### src/rtl/csa_tree_pipelined.sv
// Pipelined multi-operand carry-save reduction tree: cascaded 3:2 compressor levels,
// one register stage per level, then a registered carry-propagate add.
module csa_tree_pipelined #(
  parameter int  WIDTH   = 8,
  parameter int  NUM_OPS = 4,
  localparam int OW      = WIDTH + $clog2(NUM_OPS)
) (
  input  logic                     clk,
  input  logic                     rst,
  input  logic                     in_valid,
  output logic                     in_ready,
  input  logic [NUM_OPS*WIDTH-1:0] in_ops,
  output logic                     out_valid,
  input  logic                     out_ready,
  output logic [OW-1:0]            out_psum,
  output logic [OW-1:0]            out_sco,
  output logic [OW-1:0]            out_sum
);

  // Number of vectors left after lvl compressor levels.
  function automatic int ops_after(input int lvl);
    int n = NUM_OPS;
    for (int i = 0; i < lvl; i++) n = n - n / 3;
    return n;
  endfunction

  function automatic int num_levels();
    int n = NUM_OPS;
    int l = 0;
    for (int i = 0; i < 16; i++) begin
      if (n > 2) begin
        n = n - n / 3;
        l++;
      end
    end
    return l;
  endfunction

  localparam int L = num_levels();

  if (NUM_OPS < 3 || NUM_OPS > 16) begin : g_bad_num_ops
    $error("csa_tree_pipelined: NUM_OPS must be in 3..16");
  end

  // ld[k]: stage k captures this cycle; ld[L+1] is the output stage.
  logic [L+1:1] ld;

  assign ld[L+1]  = !out_valid || out_ready;
  assign in_ready = ld[1];

  for (genvar i = 0; i <= L; i++) begin : g_stg
    localparam int N = ops_after(i);
    logic [OW-1:0] q [N];
    logic          v;

    if (i == 0) begin : g_src
      always_comb begin
        for (int j = 0; j < N; j++) q[j] = {{(OW-WIDTH){1'b0}}, in_ops[j*WIDTH +: WIDTH]};
      end
      assign v = in_valid;
    end else begin : g_lvl
      localparam int NIN = ops_after(i - 1);
      localparam int NT  = NIN / 3;
      logic [OW-1:0] src [NIN];
      logic [OW-1:0] nxt [N];
      logic          src_v;

      assign src   = g_stg[i-1].q;
      assign src_v = g_stg[i-1].v;

      // NOTE: every always_comb output gets a default first so no path infers a latch.
      always_comb begin
        for (int j = 0; j < N; j++) nxt[j] = '0;
        for (int t = 0; t < NT; t++) begin
          nxt[2*t]   = src[3*t] ^ src[3*t+1] ^ src[3*t+2];
          nxt[2*t+1] = ((src[3*t] & src[3*t+1]) | (src[3*t] & src[3*t+2]) |
                        (src[3*t+1] & src[3*t+2])) << 1;
        end
        for (int j = 3 * NT; j < NIN; j++) nxt[j-NT] = src[j];
      end

      assign ld[i] = !v || ld[i+1];

      // NOTE: sequential state uses non-blocking assignments so all stages shift on the same edge.
      // NOTE: pipeline data registers are cleared on reset too, so outputs read 0 after reset.
      always_ff @(posedge clk or posedge rst) begin
        if (rst) begin
          v <= 1'b0;
          for (int j = 0; j < N; j++) q[j] <= '0;
        end else if (ld[i]) begin
          v <= src_v;
          q <= nxt;
        end
      end
    end
  end

  // Final level always yields {psum, shifted carry}; resolve them in the output stage.
  always_ff @(posedge clk or posedge rst) begin
    if (rst) begin
      out_valid <= 1'b0;
      out_psum  <= '0;
      out_sco   <= '0;
      out_sum   <= '0;
    end else if (ld[L+1]) begin
      out_valid <= g_stg[L].v;
      out_psum  <= g_stg[L].q[0];
      out_sco   <= g_stg[L].q[1];
      out_sum   <= g_stg[L].q[0] + g_stg[L].q[1];
    end
  end

endmodule

### config.mk
export PLATFORM = ihp-sg13g2
export DESIGN_NAME = csa_tree_pipelined
export DESIGN_NICKNAME = d
export VERILOG_FILES = /design/src/rtl/csa_tree_pipelined.sv
export SDC_FILE = /design/constraint.sdc
export NUM_CORES = 1
export LEC_CHECK = 0
export BUFFER_PORTS_ARGS = -buffer_cell sg13g2_buf_2
export CAP_MARGIN = 20
export CORE_ASPECT_RATIO = 1.5
export CORE_MARGIN = 18
export CORE_UTILIZATION = 56
export CTS_CLUSTER_SIZE = 5
export DETAILED_ROUTE_END_ITERATION = 8
export PLACE_DENSITY = 0.82
export SLEW_MARGIN = 20
export SYNTH_ARGS = -nofsm -noshare
export SYNTH_HDL_FRONTEND = slang
export SYNTH_SLANG_ARGS = --single-unit
### constraint.sdc
create_clock -name clk -period 2.4 [get_ports clk]
set_input_delay 0.48 -clock clk [delete_from_list [all_inputs] [get_ports clk]]
set_output_delay 0.48 -clock clk [all_outputs]
set_load 0.1 [all_outputs]
### ihp-sg13g2_excerpts/config.mk
# Excerpt of ihp-sg13g2/config.mk
# The design's config.mk overrides what is set with ?=.
export DONT_USE_CELLS += \
sg13g2_lgcp_1 \
sg13g2_sighold \
sg13g2_slgcp_1 \
sg13g2_dfrbp_2
export MIN_ROUTING_LAYER    ?= Metal2
export MAX_ROUTING_LAYER    ?= Metal5
### ihp-sg13g2_excerpts/tech.lef
# Excerpt of ihp-sg13g2/lef/sg13g2_tech.lef
LAYER Metal1
  TYPE ROUTING ;
  DIRECTION HORIZONTAL ;
  PITCH 0.42 ;
  WIDTH 0.16 ;
END Metal1
LAYER Metal2
  TYPE ROUTING ;
  DIRECTION VERTICAL ;
  PITCH 0.48 ;
  WIDTH 0.20 ;
END Metal2
LAYER Metal3
  TYPE ROUTING ;
  DIRECTION HORIZONTAL ;
  PITCH 0.42 ;
  WIDTH 0.20 ;
END Metal3
LAYER Metal4
  TYPE ROUTING ;
  DIRECTION VERTICAL ;
  PITCH 0.48 ;
  WIDTH 0.20 ;
END Metal4
LAYER Metal5
  TYPE ROUTING ;
  DIRECTION HORIZONTAL ;
  PITCH 0.42 ;
  WIDTH 0.20 ;
END Metal5
# Excerpt of ihp-sg13g2/lef/sg13g2_stdcell.lef
SITE CoreSite
  CLASS CORE ;
  SIZE 0.48 BY 3.78 ;
END CoreSite
### ihp-sg13g2_excerpts/setRC.tcl
# Excerpt of ihp-sg13g2/setRC.tcl
# Resistance in kohm and capacitance in pF, per um of wire. Final timing uses extracted values instead.
set_layer_rc -layer Metal2 -resistance 2.53519E-03 -capacitance 1.69121E-04
set_layer_rc -layer Metal3 -resistance 1.54329E-03 -capacitance 1.82832E-04
set_layer_rc -layer Metal4 -resistance 6.31424E-04 -capacitance 1.66454E-04
set_layer_rc -layer Metal5 -resistance 6.84051E-04 -capacitance 8.57431E-05
set_wire_rc -signal -resistance 2.07259E-03 -capacitance 1.73072E-04
set_wire_rc -clock -resistance 2.48603E-03 -capacitance 1.44812E-04
### ihp-sg13g2_excerpts/cells.lib
/* Excerpt of the cell library that the flow read, with its values unchanged. It holds, for a
   selection of cell families, the type with the most total area after synthesis of run 1. It also
   covers part of the worst setup path after synthesis of run 1. Some of that path's arcs have their
   delay table, with only the index points near the path's slews and loads. Further tables are
   examples, with their first few index points only. Everything else is left out. */
/* ihp-sg13g2/lib/sg13g2_stdcell_typ_1p20V_25C.lib */
library (sg13g2_stdcell_typ_1p20V_25C) {
  delay_model : table_lookup;
  capacitive_load_unit (1,pf);
  leakage_power_unit : "1pW";
  time_unit : "1ns";
  voltage_unit : "1V";
  nom_temperature : 25;
  nom_voltage : 1.2;
  operating_conditions (sg13g2_stdcell_typ_1p20V_25C) {
    process : 1;
    temperature : 25;
    voltage : 1.2;
  }
  lu_table_template (TIMING_DELAY_7x7ds1) {
    variable_1 : input_net_transition;
    variable_2 : total_output_net_capacitance;
  }
  power_lut_template (passive_POWER_7x1ds1) {
    variable_1 : input_transition_time;
  }
  cell (sg13g2_and2_1) {
    area : 9.072;
    pin (X) {
      direction : "output";
      function : "(A*B)";
      max_capacitance : 0.3;
      timing () {
        related_pin : "B";
        timing_sense : positive_unate;
        timing_type : combinational;
        cell_rise (TIMING_DELAY_7x7ds1) {
          index_1 ("0.0186, 0.0966, 0.174");
          index_2 ("0.001, 0.0234");
          values ( \
            "0.0708644, 0.139707", \
            "0.101782, 0.171414", \
            "0.12286, 0.19369" \
          );
        }
      }
    }
    pin (A) {
      direction : "input";
      capacitance : 0.00254256;
    }
    pin (B) {
      direction : "input";
      capacitance : 0.00253612;
    }
  }
  cell (sg13g2_buf_2) {
    area : 9.072;
    pin (X) {
      direction : "output";
      function : "A";
      max_capacitance : 0.6;
      timing () {
        related_pin : "A";
        timing_sense : positive_unate;
        timing_type : combinational;
        cell_rise (TIMING_DELAY_7x7ds1) {
          index_1 ("0.0186, 0.0966, 0.174");
          index_2 ("0.001, 0.0468, 0.078");
          values ( \
            "0.0560683, 0.126202, 0.169967", \
            "0.0935084, 0.164723, 0.20844", \
            "0.117733, 0.190429, 0.234213" \
          );
        }
      }
    }
    pin (A) {
      direction : "input";
      capacitance : 0.00261926;
    }
  }
  cell (sg13g2_buf_8) {
    area : 23.5872;
    pin (X) {
      direction : "output";
      function : "A";
      max_capacitance : 2.4;
      timing () {
        related_pin : "A";
        timing_sense : positive_unate;
        timing_type : combinational;
        cell_rise (TIMING_DELAY_7x7ds1) {
          index_1 ("0.0186, 0.0966");
          index_2 ("0.001, 0.1872, 0.312");
          values ( \
            "0.0558704, 0.128711, 0.172578", \
            "0.0936785, 0.167695, 0.211413" \
          );
        }
      }
    }
    pin (A) {
      direction : "input";
      capacitance : 0.00856578;
    }
  }
  cell (sg13g2_dfrbpq_1) {
    area : 48.9888;
    cell_leakage_power : 510.516;
    pin (Q) {
      direction : "output";
      function : "IQ";
      max_capacitance : 0.3;
      timing () {
        related_pin : "CLK";
        timing_sense : non_unate;
        timing_type : rising_edge;
        cell_rise (TIMING_DELAY_7x7ds1) {
          index_1 ("0.0186, 0.0966");
          index_2 ("0.0648, 0.108, 0.18");
          values ( \
            "0.336742, 0.456284, 0.655461", \
            "0.374646, 0.494267, 0.693571" \
          );
        }
      }
    }
    pin (CLK) {
      direction : "input";
      capacitance : 0.00276968;
      internal_power () {
        rise_power (passive_POWER_7x1ds1) {
          index_1 ("0.0186, 0.0966, 0.174");
          values ( \
            "0.0110468, 0.0106605, 0.0106869" \
          );
        }
      }
    }
    pin (D) {
      direction : "input";
      capacitance : 0.00141962;
    }
    pin (RESET_B) {
      direction : "input";
      capacitance : 0.00508666;
    }
    ff (IQ,IQN) {
      clear : "RESET_B'";
      clocked_on : "CLK";
      next_state : "D";
    }
  }
  cell (sg13g2_inv_1) {
    area : 5.4432;
    pin (Y) {
      direction : "output";
      function : "!(A)";
      max_capacitance : 0.3;
      timing () {
        related_pin : "A";
        timing_sense : negative_unate;
        timing_type : combinational;
        cell_fall (TIMING_DELAY_7x7ds1) {
          index_1 ("0.0186, 0.0966");
          index_2 ("0.0648, 0.108, 0.18");
          values ( \
            "0.163526, 0.258838, 0.417664", \
            "0.21366, 0.309006, 0.467732" \
          );
        }
      }
    }
    pin (A) {
      direction : "input";
      capacitance : 0.00286745;
    }
  }
  cell (sg13g2_mux2_1) {
    area : 18.144;
    cell_leakage_power : 246.339;
    pin (X) {
      direction : "output";
      function : "(!S*A0)+(S*A1)";
      max_capacitance : 0.3;
    }
    pin (A0) {
      direction : "input";
      capacitance : 0.00278055;
    }
    pin (A1) {
      direction : "input";
      capacitance : 0.00288461;
    }
    pin (S) {
      direction : "input";
      capacitance : 0.00505031;
    }
  }
  cell (sg13g2_nor2b_2) {
    area : 12.7008;
    pin (Y) {
      direction : "output";
      function : "!(A+!B_N)";
      max_capacitance : 0.6;
      timing () {
        related_pin : "B_N";
        timing_sense : positive_unate;
        timing_type : combinational;
        cell_rise (TIMING_DELAY_7x7ds1) {
          index_1 ("0.174, 0.3294, 0.6408, 1.263");
          index_2 ("0.001, 0.0468");
          values ( \
            "0.14183, 0.278166", \
            "0.178896, 0.316831", \
            "0.230183, 0.372619", \
            "0.299348, 0.451771" \
          );
        }
      }
    }
    pin (A) {
      direction : "input";
      capacitance : 0.00567165;
    }
    pin (B_N) {
      direction : "input";
      capacitance : 0.00268047;
    }
  }
  cell (sg13g2_o21ai_1) {
    area : 9.072;
    cell_leakage_power : 126.64;
    pin (Y) {
      direction : "output";
      function : "!((A1+A2)*B1)";
      max_capacitance : 0.3;
    }
    pin (A1) {
      direction : "input";
      capacitance : 0.00337155;
    }
    pin (A2) {
      direction : "input";
      capacitance : 0.0033406;
    }
    pin (B1) {
      direction : "input";
      capacitance : 0.00320963;
    }
  }
  cell (sg13g2_xnor2_1) {
    area : 14.5152;
    cell_leakage_power : 194.767;
    pin (Y) {
      direction : "output";
      function : "!(A^B)";
      max_capacitance : 0.3;
    }
    pin (A) {
      direction : "input";
      capacitance : 0.00562179;
    }
    pin (B) {
      direction : "input";
      capacitance : 0.00508831;
    }
  }
}
---- After elaboration in Yosys (flattened, before gate mapping) ----
Index checks and enable logic that the tools add are counted.
cells by class
  bitwise gates (word level) .............. 14
  reduce and logical (&&, ||, !) cells .... 6
  $add $sub $neg .......................... 1
operators by type and width
  cell                number
  $and A8 B8 Y8       4
  $or A9 B9 Y9        2
  $or A8 B8 Y8        2
  $xor A8 B8 Y8       2
  $add A10 B10 Y10    1
  $xor A10 B8 Y10     1
  $and A8 B9 Y9       1
  $and A9 B8 Y9       1
  $xor A8 B9 Y9       1
  $logic_not A1 Y1    3
  $logic_or A1 B1 Y1  3
storage, ports and cells
  input bits .............................. 36
  output and inout port bits .............. 32
  flip-flop bits (word level) ............. 75
  logic and storage cells ................. 32

---- Logic depth before layout (Yosys ltp) ----
Gate-level depths: netlist of run 1.
  depth in word-level cells ............... 4
  gate-level depth with buffers ........... 8
  gate-level depth less buffers ........... 6

---- Worst setup path after synthesis of run 1 ----
Ideal clock, no wire load.
  kind .................................... register to output
  start point ............................. register out_valid
  end point ............................... output port in_ready
  data required time ...................... 1.920 ns
  data arrival time ....................... 1.451 ns
  cell stages (with the launch flop) ...... 8
  path slack .............................. 0.469 ns
  cell sequence ........................... dfrbpq_1 -> nor2b_2 -> and2_1 -> buf_2 -> and2_1 -> buf_8 -> buf_2 -> inv_1
between the ends
  cells in the longest elaborated chain, start to end .. 4
ends and longest elaborated chain
  item                             line  text
  start, declared                  13    output logic out_valid,
  start signal, assigned           106   out_valid <= g_stg[L].v;
  $logic_not A1 Y1                 48    assign ld[L+1] = !out_valid || out_ready;
  $logic_or A1 B1 Y1               48
  $logic_or A1 B1 Y1 (2 in a row)  82    assign ld[i] = !v || ld[i+1];
  end, declared                    11    output logic in_ready,
No other way between the ends.

---- Worst setup path in the final report of run 1 ----
Same ends and word-level chain as after synthesis.

---- Cells and area after synthesis of run 1, for the excerpt's cell types ----
instances and area
  cell              number  area (um^2)
  dfrbpq_1          70      3429.2
  mux2_1            26      471.7
  xnor2_1           24      348.4
  o21ai_1           30      272.2
  buf_8             3       70.8
  and2_1            6       54.4
  buf_2             3       27.2
  inv_1             4       21.8
  nor2b_2           1       12.7
  other types (18)  162     1553.1
  total             329     6261.5

---- Worst setup path after synthesis of run 1, arc by arc ----
Ideal clock, no wire load.
start of the path
  kind .................................... register to output
  clock arrival at the launching flip-flop .. 0.0000 ns
arcs
  cell      timing arc  transitions   input transition (ns)  load capacitance (pF)  arc delay (ns)
  dfrbpq_1  CLK -> Q    rise -> rise  0.0000                 0.1059                 0.4413
  nor2b_2   B_N -> Y    rise -> rise  0.4337                 0.0139                 0.2355
  and2_1    B -> X      rise -> rise  0.0824                 0.0027                 0.1013
  buf_2     A -> X      rise -> rise  0.0266                 0.0217                 0.0917
  and2_1    B -> X      rise -> rise  0.0555                 0.0087                 0.1093
  buf_8     A -> X      rise -> rise  0.0491                 0.0299                 0.0820
  buf_2     A -> X      rise -> rise  0.0296                 0.0330                 0.1104
  inv_1     A -> Y      rise -> fall  0.0774                 0.1000                 0.2790
end of the path
  data arrival time ....................... 1.4505 ns
  data required time ...................... 1.9200 ns
  path slack .............................. 0.4695 ns

==> flow_summary_export.csv, run 1 <==
group,metric,value,unit
outcome,status,"complete, but fails checks",
outcome,violations,"fanout limit",
final_layout,synthToLayoutAreaGrowth,17.4,%
sta,whs,0.285,ns
clock_tree,hold_buffers,0,
die,die_x,122,µm
synth,syn_area_per_cell,19.0,µm²
placed_design,gp_congestion,0.493,
sta,slew_headroom,91.1,%
routing,firstDrtPassIters,4,
synth,synth_seq_cells,70,
sta,timing_hold_violations_final,0,
power,finalPower,4.35,mW
hold_path,hp-class,"reg -> reg",
clock_tree,cts.clk_slew.worst_paths,0.03,ns
critical_path,rrSetupSlack,0.93,ns
die,rows,34,
clock_tree,htreeDepth,4,
clock_tree,cts_setup_buffers,0,
critical_path,timing.rr.start,"out_valid",
sta,drv_fanout,1,
grt,grt_max_degree,17,
clock_tree,cts_root_buf,"buf_4",
final_layout,drive_above_1_share,19.4,%
final_layout,final_nets,460,
critical_path,worstPathMaxFanout,8,
routing,drt_iter0_drc,94,
critical_path,worstSetupStartpoint,"out_valid",
clock_tree,cts_tree,"built",
grt,grt_pass1_wl,15400,µm
synth,ys_warn_count,1,
sta,clock_skew,0.00592,ns
hold_path,hold_end,"out_psum[2]",
sta,setup_slack,0.673,ns
critical_path,worstSetupEndpointType,"output port",
sta,max_clock_freq,579,MHz
hold_path,whs_path_depth,2,
die,die_h,166,µm
critical_path,startpoint_type,"flop",
power,pwr_density_cell,592,nW/µm²
sta,slew_violations,0,
final_layout,diodes,0,
routing,wl,9510,µm
clock_tree,cts_resized,0,
routing,drc,0,
placed_design,dp_hpwl,7410,µm
clock_tree,numCtsBuffers,17,
hold_path,min-delay-start,"out_psum[2]",
run,drv_cap,0,
sta,finalSetupViolCount,0,
grt,antenna_found_initial,0,
die,dieArea,20200,µm²
die,tap_cells,0,
grt,globalRouteOverflowTotal,0,
sta,min_period,1.73,ns
clock_tree,cts.sinks,70,
die,ios,68,
synth,syn_inst,329,
synth,netlist_area,6260,µm²
sta,finalSetupTns,0,ns
clock_tree,clkLatencyLatePin,0.34,ns
routing,ant_nets,0,
die,coreArea,11000,µm²
sta,tightest_slew,0.224,ns
critical_path,required,1.92,ns
routing,wire_per_inst,22.0,µm
power,ir_worst_vdd,0.00469,V
placed_design,dp.cells,405,
grt,track_usage,6.96,%
sta,post-route-period-util,72.0,%
final_layout,fin_cells,432,
critical_path,r2r-end,"g_stg[1].q[11]",
placed_design,io_buffers,64,
critical_path,ff2ff_path_depth,8,
synth,ys_seq_area_share,54.8,%
routing,avgViaCountPerCell,5.75,
grt,grt_pass1_vias,2584,
power,p_leak,281,nW
routing,vias,2485,
sta,rsz0062_at_grt,"false",
critical_path,arrival,1.25,ns
critical_path,crit_type,"reg -> out",
synth,yosysUniqueCellTypes,27,
clock_tree,cts.path.max_buffers,2,
placed_design,dp_worst_setup_slack,0.645,ns
die,initial_core_util,56.7,%
==> metal layers <==
metal	vias up	routed length, µm	track usage, %
Metal1	1364	-	-
Metal2	1099	5740	18.7
Metal3	22	3690	10.0
Metal4	0	86	0
Metal5	-	0	0
==> cells in the mapped netlist, drive strengths merged <==
cell type  instances  area (µm²)
nand2             33         240
nor3              18         163
tielo              1        7.26
and2               6        54.4
nand3b             1        12.7
nand3              2        18.1
a21oi             22         210
a221oi             1        14.5
dfrbpq            70        3430
xor2              20         290
mux2              26         472
or2                3        27.2
nor2b              1        12.7
o21ai             30         272
xnor2             24         348
a21o              16         203
nor4               2        21.8
nor2              23         167
and3               2        25.4
inv                4        21.8
nand2b             6        54.4
buf               17         185
a22oi              1        10.8
==> report_power, final <==
group          internal (mW)  switching, mW
Sequential              1.99          0.169
Combinational          0.410          0.952
Clock                  0.514          0.313
==> kinds of logic after synthesis <==
group	share of synthesized area, %
compound gates	11.4
other cells	0.116
buf+inv	3.30
xor+xnor	10.2
simple gates	12.7
mux	7.53
flops	54.8
==> placed cells by master (no fill, tap or decap), types with 3 or more instances in the layout <==
cell	count
buf_1	27
o21ai_1	30
and2_1	6
or2_1	3
tielo	3
nand2_1	33
nor2_1	23
dfrbpq_1	70
buf_2	63
a21oi_1	20
buf_8	16
xnor2_1	24
xor2_1	20
mux2_1	26
a21o_1	16
inv_1	14
nor3_1	18
nand2b_1	6
==> layout make-up <==
| cell class | instances | area (µm²) |
|---|---|---|
| Sequential cell | 70 | 3430 |
| Inverter | 4 | 21.8 |
| Clock inverter | 10 | 54.4 |
| Tie cell | 3 | 21.8 |
| Fill cell | 524 | 3690 |
| Multi-Input combinational cell | 237 | 2620 |
| Timing Repair Buffer | 91 | 813 |
| Clock buffer | 17 | 392 |
==> state kept, by name (all words and copies together), names as in the netlist <==
| signal | flops |
|---|---|
| g_stg.v | 2 |
| out_sum | 10 |
| out_valid | 1 |
| out_sco | 8 |
| g_stg.q | 41 |
| out_psum | 8 |
==> through the flow <==
| step | instance area [µm²] | utilization (%) |
|---|---|---|
| finish | 7350 | 66.6 |
| global route | 7350 | 66.6 |
| CTS | 7350 | 66.6 |
| detailed placement | 6900 | 62.5 |
| global placement | 6900 | 62.5 |
| floorplan | 6280 | - |
==> worst max-delay path by stage <==
stage / slack (ns) / end
CTS: 0.65 / in_ready
floorplan: 0.47 / in_ready
global placement: 0.70 / g_stg[1].q[1]
detailed placement: 0.65 / g_stg[1].q[11]
finish: 0.67 / in_ready
global route: 0.54 / in_ready
==> worst max-delay path, stage by stage (launching register included) <==
cell and delay [ns]:
dfrbpq_1 0.20, nor2b_2 0.11, and2_1 0.19, and2_1 0.17, inv_1 0.12, buf_16 0.12
Note: power is estimated with default switching activity, not from simulation.
==> run 2: changes to the inputs <==
- ABC_AREA: unset -> 1
- clock period: 2.4 -> 1.7 ns (I/O delays scaled with it)
==> run 2 against run 1 <==
The flow still finishes with violations (fanout limit); critical path type unchanged; highest routed layer is now Metal5; flip-flop and latch count unchanged; synthesized cell count increased by 17%; area after synthesis down 1.2%; clock skew fell by 0.0018 ns; sequential power up 31%; largest cell class unchanged.
==> flow_summary_export.csv, run 2 <==
group,metric,value,unit
power,power.switching,1.79,mW
synth,yosysUniqueCellTypes,22,
clock_tree,cts.clk_slew.worst_paths,0.03,ns
critical_path,required,1.36,ns
routing,wire_per_inst,18.4,µm
clock_tree,htreeDepth,4,
synth,ys_warn_count,1,
power,pwr_density_cell,768,nW/µm²
final_layout,regMostFlops,"g_stg.q",
routing,vias,2673,
synth,syn_inst,386,
die,rows,33,
final_layout,largest_register_ffs,41,
synth,yosys.area.top_type,"dfrbpq_1",
clock_tree,cts_resized,0,
critical_path,path_buf_inv,4,
critical_path,timing.rr.start,"g_stg[2].q[11]",
synth,synth.most_common_cell,"dfrbpq_1",
hold_path,hp-class,"in -> reg",
synth,ys_seq_area_share,55.4,%
sta,post-route-period-util,91.2,%
sta,min_period,1.55,ns
clock_tree,cts.path.max_buffers,2,
die,coreArea,10700,µm²
sta,timing_hold_violations_final,0,
die,die_h,165,µm
final_layout,reg_top3,"g_stg.q: 41 flops, out_sum: 10 flops",
routing,drt_iter0_drc,146,
final_layout,drive_above_1_share,19.8,%
routing,firstDrtPassIters,4,
routing,avgViaCountPerCell,5.25,
power,combPwrFrac,28.8,%
clock_tree,hold_buffers,0,
sta,slew_violations,0,
critical_path,worstSetupStartpoint,"out_valid",
die,tap_cells,0,
routing,wl,9360,µm
synth,synth_seq_cells,70,
routing,ant_nets,0,
critical_path,critPathTopFamily,"buffers and inverters",
final_layout,layout_common_cells,"dfrbpq_1, buf_2, inv_1, nand2_1, a21oi_1",
grt,gr-usage-metal4,0,%
power,ir_worst_vdd,0.00707,V
sta,tightest_slew,0.219,ns
grt,track_usage,6.86,%
critical_path,worstSetupEndpointType,"output port",
final_layout,final_common_cell,"dfrbpq_1",
power,p_int,3.89,mW
grt,grt_max_degree,17,
placed_design,dp_hpwl,7560,µm
synth,synth_commonest_cells,"dfrbpq_1, nand2_1, inv_1",
die,initial_core_util,58.0,%
clock_tree,numCtsBuffers,17,
die,dieArea,20100,µm²
outcome,violations,"fanout limit",
outcome,status,"complete, but fails checks",
power,p_leak,254,nW
final_layout,diodes,0,
sta,drv_fanout,1,
power,swShare,31.5,%
sta,finalSetupTns,0,ns
final_layout,synthToLayoutAreaGrowth,19.6,%
critical_path,worstPathMaxFanout,6,
power,clock_power_share,21.2,%
critical_path,arrival,1.21,ns
critical_path,cp_cell_sequence,"nor2b_2 > inv_4 > nor2_2 > inv_4 > nor2_2 > inv_1 > buf_16",
critical_path,crit_type,"reg -> out",
die,ios,68,
sta,max_clock_freq,645,MHz
sta,whs,0.172,ns
synth,ys_top_cells_by_area,"dfrbpq_1, a21oi_1, nand2_1, o21ai_1, inv_1",
sta,slew_headroom,91.3,%
final_layout,final_nets,532,
synth,synth_ff_type,"dfrbpq_1",
critical_path,critical-path-slowest-cell,"dfrbpq_2",
grt,globalRouteOverflowTotal,0,
grt,grt_pass1_wl,15200,µm
synth,synth_top_area_share,55.4,%
grt,grt_pass1_vias,2689,
clock_tree,cts_root_buf,"buf_4",
clock_tree,cts_tree,"built",
placed_design,io_buffers,64,
grt,metal3_usage,9.98,%
sta,rsz0062_at_grt,"false",
grt,use_metal2,18.3,%
critical_path,cpPeakStageDelay,0.18,ns
run,drv_cap,0,
power,seq_power_share,50.0,%
die,die_x,122,µm
grt,antenna_found_initial,0,
synth,syn_area_per_cell,16.0,µm²
critical_path,startpoint_type,"flop",
sta,clock_skew,0.00411,ns
hold_path,min-delay-start,"in_valid",
clock_tree,clkLatencyLatePin,0.33,ns
clock_tree,cts.sinks,70,
placed_design,gp_congestion,0.500,
sta,finalSetupViolCount,0,
grt,grt_busiest_layer,"Metal2",
synth,netlist_area,6190,µm²
routing,drc,0,
## run 2: power by group through the flow
stage                     sequential [mW]  clock [mW]  combinational (mW)
after detailed placement             2.86           0                1.64
final                                2.84        1.21                1.64
after global routing                 2.87        1.29                1.76
after floorplan                      3.54           0               0.629
after global placement               2.85           0                1.62
after CTS                            2.84        1.23                1.65
## run 2: final cells by class
class	instances	area, µm²
clock inverter	10	54.4
inverter	55	312
sequential	70	3430
tie	3	21.8
fill	509	3260
clock buffer	22	428
multi-input combinational	244	2240
timing repair buffer	105	916
## run 2: what timing repair did
item | in CTS | in global routing
cloned | 0 | 0
setup buffers | 1 | 2
setup endpoints to repair | 1 | 1
pin swaps | 0 | 1
endpoints found under the hold margin | 0 | 0
## run 2: worst paths after layout
kind,slack (ns),cells past startpoint,to
max,0.15,7,in_ready
min,0.17,2,g_stg[1].v
max reg2reg,0.45,16,out_sum[9]
min reg2reg,0.29,2,out_sco[4]
max in group asynchronous,0.98,4,out_sco[4]
min in group asynchronous,0.37,3,g_stg[1].q[11]
## run 2: cell families (layout without fill, tap and decap cells)
| logic type | Yosys count | count (layout) | share of synthesized area (%) |
|---|---|---|---|
| AND/OR/NAND/NOR | 119 | 119 | 15.4 |
| AO/OA/AOI/OAI | 103 | 103 | 15.4 |
| buffers and inverters | 71 | 192 | 8.30 |
| flip-flops | 70 | 70 | 55.4 |
| XOR/XNOR | 20 | 20 | 4.69 |
| multiplexers | 2 | 2 | 0.587 |
| other | 1 | 3 | 0.117 |
## run 2: metal layers
layer,routed length [µm],vias to the layer above
Metal4,186,4
Metal2,5430,1123
Metal1,-,1516
Metal5,33,-
Metal3,3700,30
## run 2: per-stage QoR
stage | cells | util (%) | setup WS, ns | total power [mW] | area (µm²)
after global placement | 474 | 64.7 | 0.200 | 4.47 | 6890
after global routing | 509 | 69.4 | 0.0589 | 5.92 | 7400
final | 509 | 69.4 | 0.150 | 5.68 | 7400
after detailed placement | 474 | 64.7 | 0.139 | 4.50 | 6890
after CTS | 507 | 69.3 | 0.0822 | 5.72 | 7380
after floorplan | 388 | - | 0.111 | 4.17 | 6200
==> run 3: changes to the inputs <==
- CORE_ASPECT_RATIO: 1.5 -> unset
==> run 3 against run 2 <==
The run still ends with fanout limit unresolved; cell area down 1.1%; utilization down 0.89 points; clock skew about the same; worst hold slack worse by 0.0018 ns; sequential share of layout area up 0.51 points; non-clock buffer count down 6; first-iteration DRC count down 12%; routed wire length up 4.1%; register-to-register slack worse by 0.19 ns; flip-flop and latch count unchanged; critical path type unchanged; critical endpoint unchanged; largest cell class unchanged; highest routed layer is now Metal4.
==> flow_summary_export.csv, run 3 (same netlist as run 2, synthesis figures left out) <==
group,metric,value,unit
outcome,status,"complete, but fails checks",
outcome,violations,"fanout limit",
final_layout,design_area,7320,µm²
sta,slew_violations,0,
placed_design,dp.cells,469,
routing,firstDrtPassIters,4,
final_layout,layout_common_cells,"dfrbpq_1, buf_2, inv_1, nand2_1, a21oi_1",
clock_tree,cts.clk_slew.worst_paths,0.03,ns
critical_path,crit_type,"reg -> out",
sta,post-route-period-util,90.6,%
placed_design,placedInstanceArea,6860,µm²
critical_path,cp_cell_sequence,"nor2b_2 > inv_4 > nor2_2 > inv_4 > nor2_2 > inv_2 > buf_16",
clock_tree,clkLatencyLatePin,0.33,ns
routing,vias,2726,
die,tap_cells,0,
final_layout,fill_cells,508,
critical_path,arrival,1.20,ns
routing,drt_iter0_drc,128,
power,p_leak,258,nW
routing,avgViaCountPerCell,5.47,
sta,drv_fanout,1,
final_layout,final_nets,526,
critical_path,required,1.36,ns
critical_path,startpoint_type,"flop",
grt,antenna_found_initial,0,
final_layout,final_util,68.5,%
sta,timing_hold_violations_final,0,
grt,globalRouteOverflowTotal,0,
power,pwr_density_cell,773,nW/µm²
placed_design,gp_congestion,0.506,
hold_path,hp-class,"in -> reg",
critical_path,worstSetupEndpointType,"output port",
clock_tree,numCtsBuffers,17,
run,drv_cap,0,
sta,slew_headroom,91.2,%
clock_tree,htreeDepth,4,
final_layout,largest_register_ffs,41,
sta,finalSetupViolCount,0,
sta,tightest_slew,0.220,ns
final_layout,fin_cells,498,
die,initial_core_util,57.9,%
sta,clock_skew,0.00387,ns
die,ios,68,
die,dieArea,19900,µm²
clock_tree,cts.path.max_buffers,2,
grt,grt_max_degree,17,
clock_tree,cts.sinks,70,
placed_design,dp_hpwl,7860,µm
sta,rsz0062_at_grt,"false",
final_layout,diodes,0,
critical_path,cpPeakStageDelay,0.18,ns
die,rows,27,
critical_path,critical-path-slowest-cell,"dfrbpq_2",
routing,wl,9740,µm
die,coreArea,10700,µm²
final_layout,drive_above_1_share,20.3,%
sta,min_period,1.54,ns
final_layout,final_common_cell,"dfrbpq_1",
final_layout,reg_top3,"g_stg.q: 41 flops, out_sum: 10 flops",
sta,finalSetupTns,0,ns
placed_design,io_buffers,64,
sta,whs,0.170,ns
final_layout,multi_input_area,2240,µm²
final_layout,ff_latch_area,3430,µm²
final_layout,regMostFlops,"g_stg.q",
die,die_x,141,µm
grt,grt_pass1_vias,2793,
power,ir_worst_vdd,0.00845,V
grt,grt_pass1_wl,16100,µm
routing,ant_nets,0,
clock_tree,cts_root_buf,"buf_4",
final_layout,synthToLayoutAreaGrowth,18.3,%
routing,wire_per_inst,19.6,µm
critical_path,worstPathMaxFanout,7,
grt,track_usage,7.24,%
clock_tree,cts_tree,"built",
sta,max_clock_freq,649,MHz
die,die_h,141,µm
routing,drc,0,
[run 3: changes by cell type in the layout (fill, tap and decap cells not counted)]
cell / change
buf_1: -10
buf_2: -1
inv_1: -1
inv_2: +1
[run 3: worst paths after layout]
kind	start	end	slack (ns)	cells after the start
max	out_valid	in_ready	0.16	7
min	in_valid	g_stg[1].v	0.17	2
max reg2reg	out_valid	g_stg[1].q[4]	0.26	10
min reg2reg	out_psum[4]	out_psum[4]	0.29	2
max in group asynchronous	rst	out_sum[7]	0.88	4
min in group asynchronous	rst	g_stg[2].q[10]	0.28	2
[run 3: cell type report]
| class | instances | share of cell area (%) |
|---|---|---|
| Tie cell | 3 | 0.297 |
| Multi-Input combinational cell | 244 | 30.5 |
| Clock inverter | 10 | 0.744 |
| Sequential cell | 70 | 46.9 |
| Inverter | 55 | 4.29 |
| Timing Repair Buffer | 99 | 11.9 |
| Clock buffer | 17 | 5.35 |
[run 3: power breakdown]
part | internal (mW) | switching (mW) | total [mW]
Combinational | 0.433 | 1.22 | 1.65
Sequential | 2.70 | 0.145 | 2.84
Clock | 0.725 | 0.435 | 1.16
[run 3: through the flow]
step	power, mW	setup WS [ns]
after floorplan	4.17	0.111
after global placement	4.47	0.191
after detailed placement	4.52	0.152
after CTS	5.70	0.0318
after global routing	5.92	0.0338
final	5.66	0.160
[run 3: worst max-delay path: cells and delay by family, from the launching register on]
kind | cells | cell delay, ns
buffers and inverters | 4 | 0.30
flip-flops | 1 | 0.18
AND/OR/NAND/NOR | 3 | 0.40
[run 3: timing repair]
action                                  in CTS  in global routing
hold endpoints to repair                     0                  0
cloned                                       0                  0
endpoints found under the setup margin       1                  1
pin swaps                                    0                  2
hold buffers                                 0                  0
setup buffers                                0                  2
resized for setup                            1                  0
[run 3: routing by layer]
layer	global-route usage [%]	vias to the layer above	wire length [µm]
Metal5	0	-	0
Metal3	11.6	50	4330
Metal1	-	1509	-
Metal2	18.1	1167	5210
Metal4	0.0471	0	196
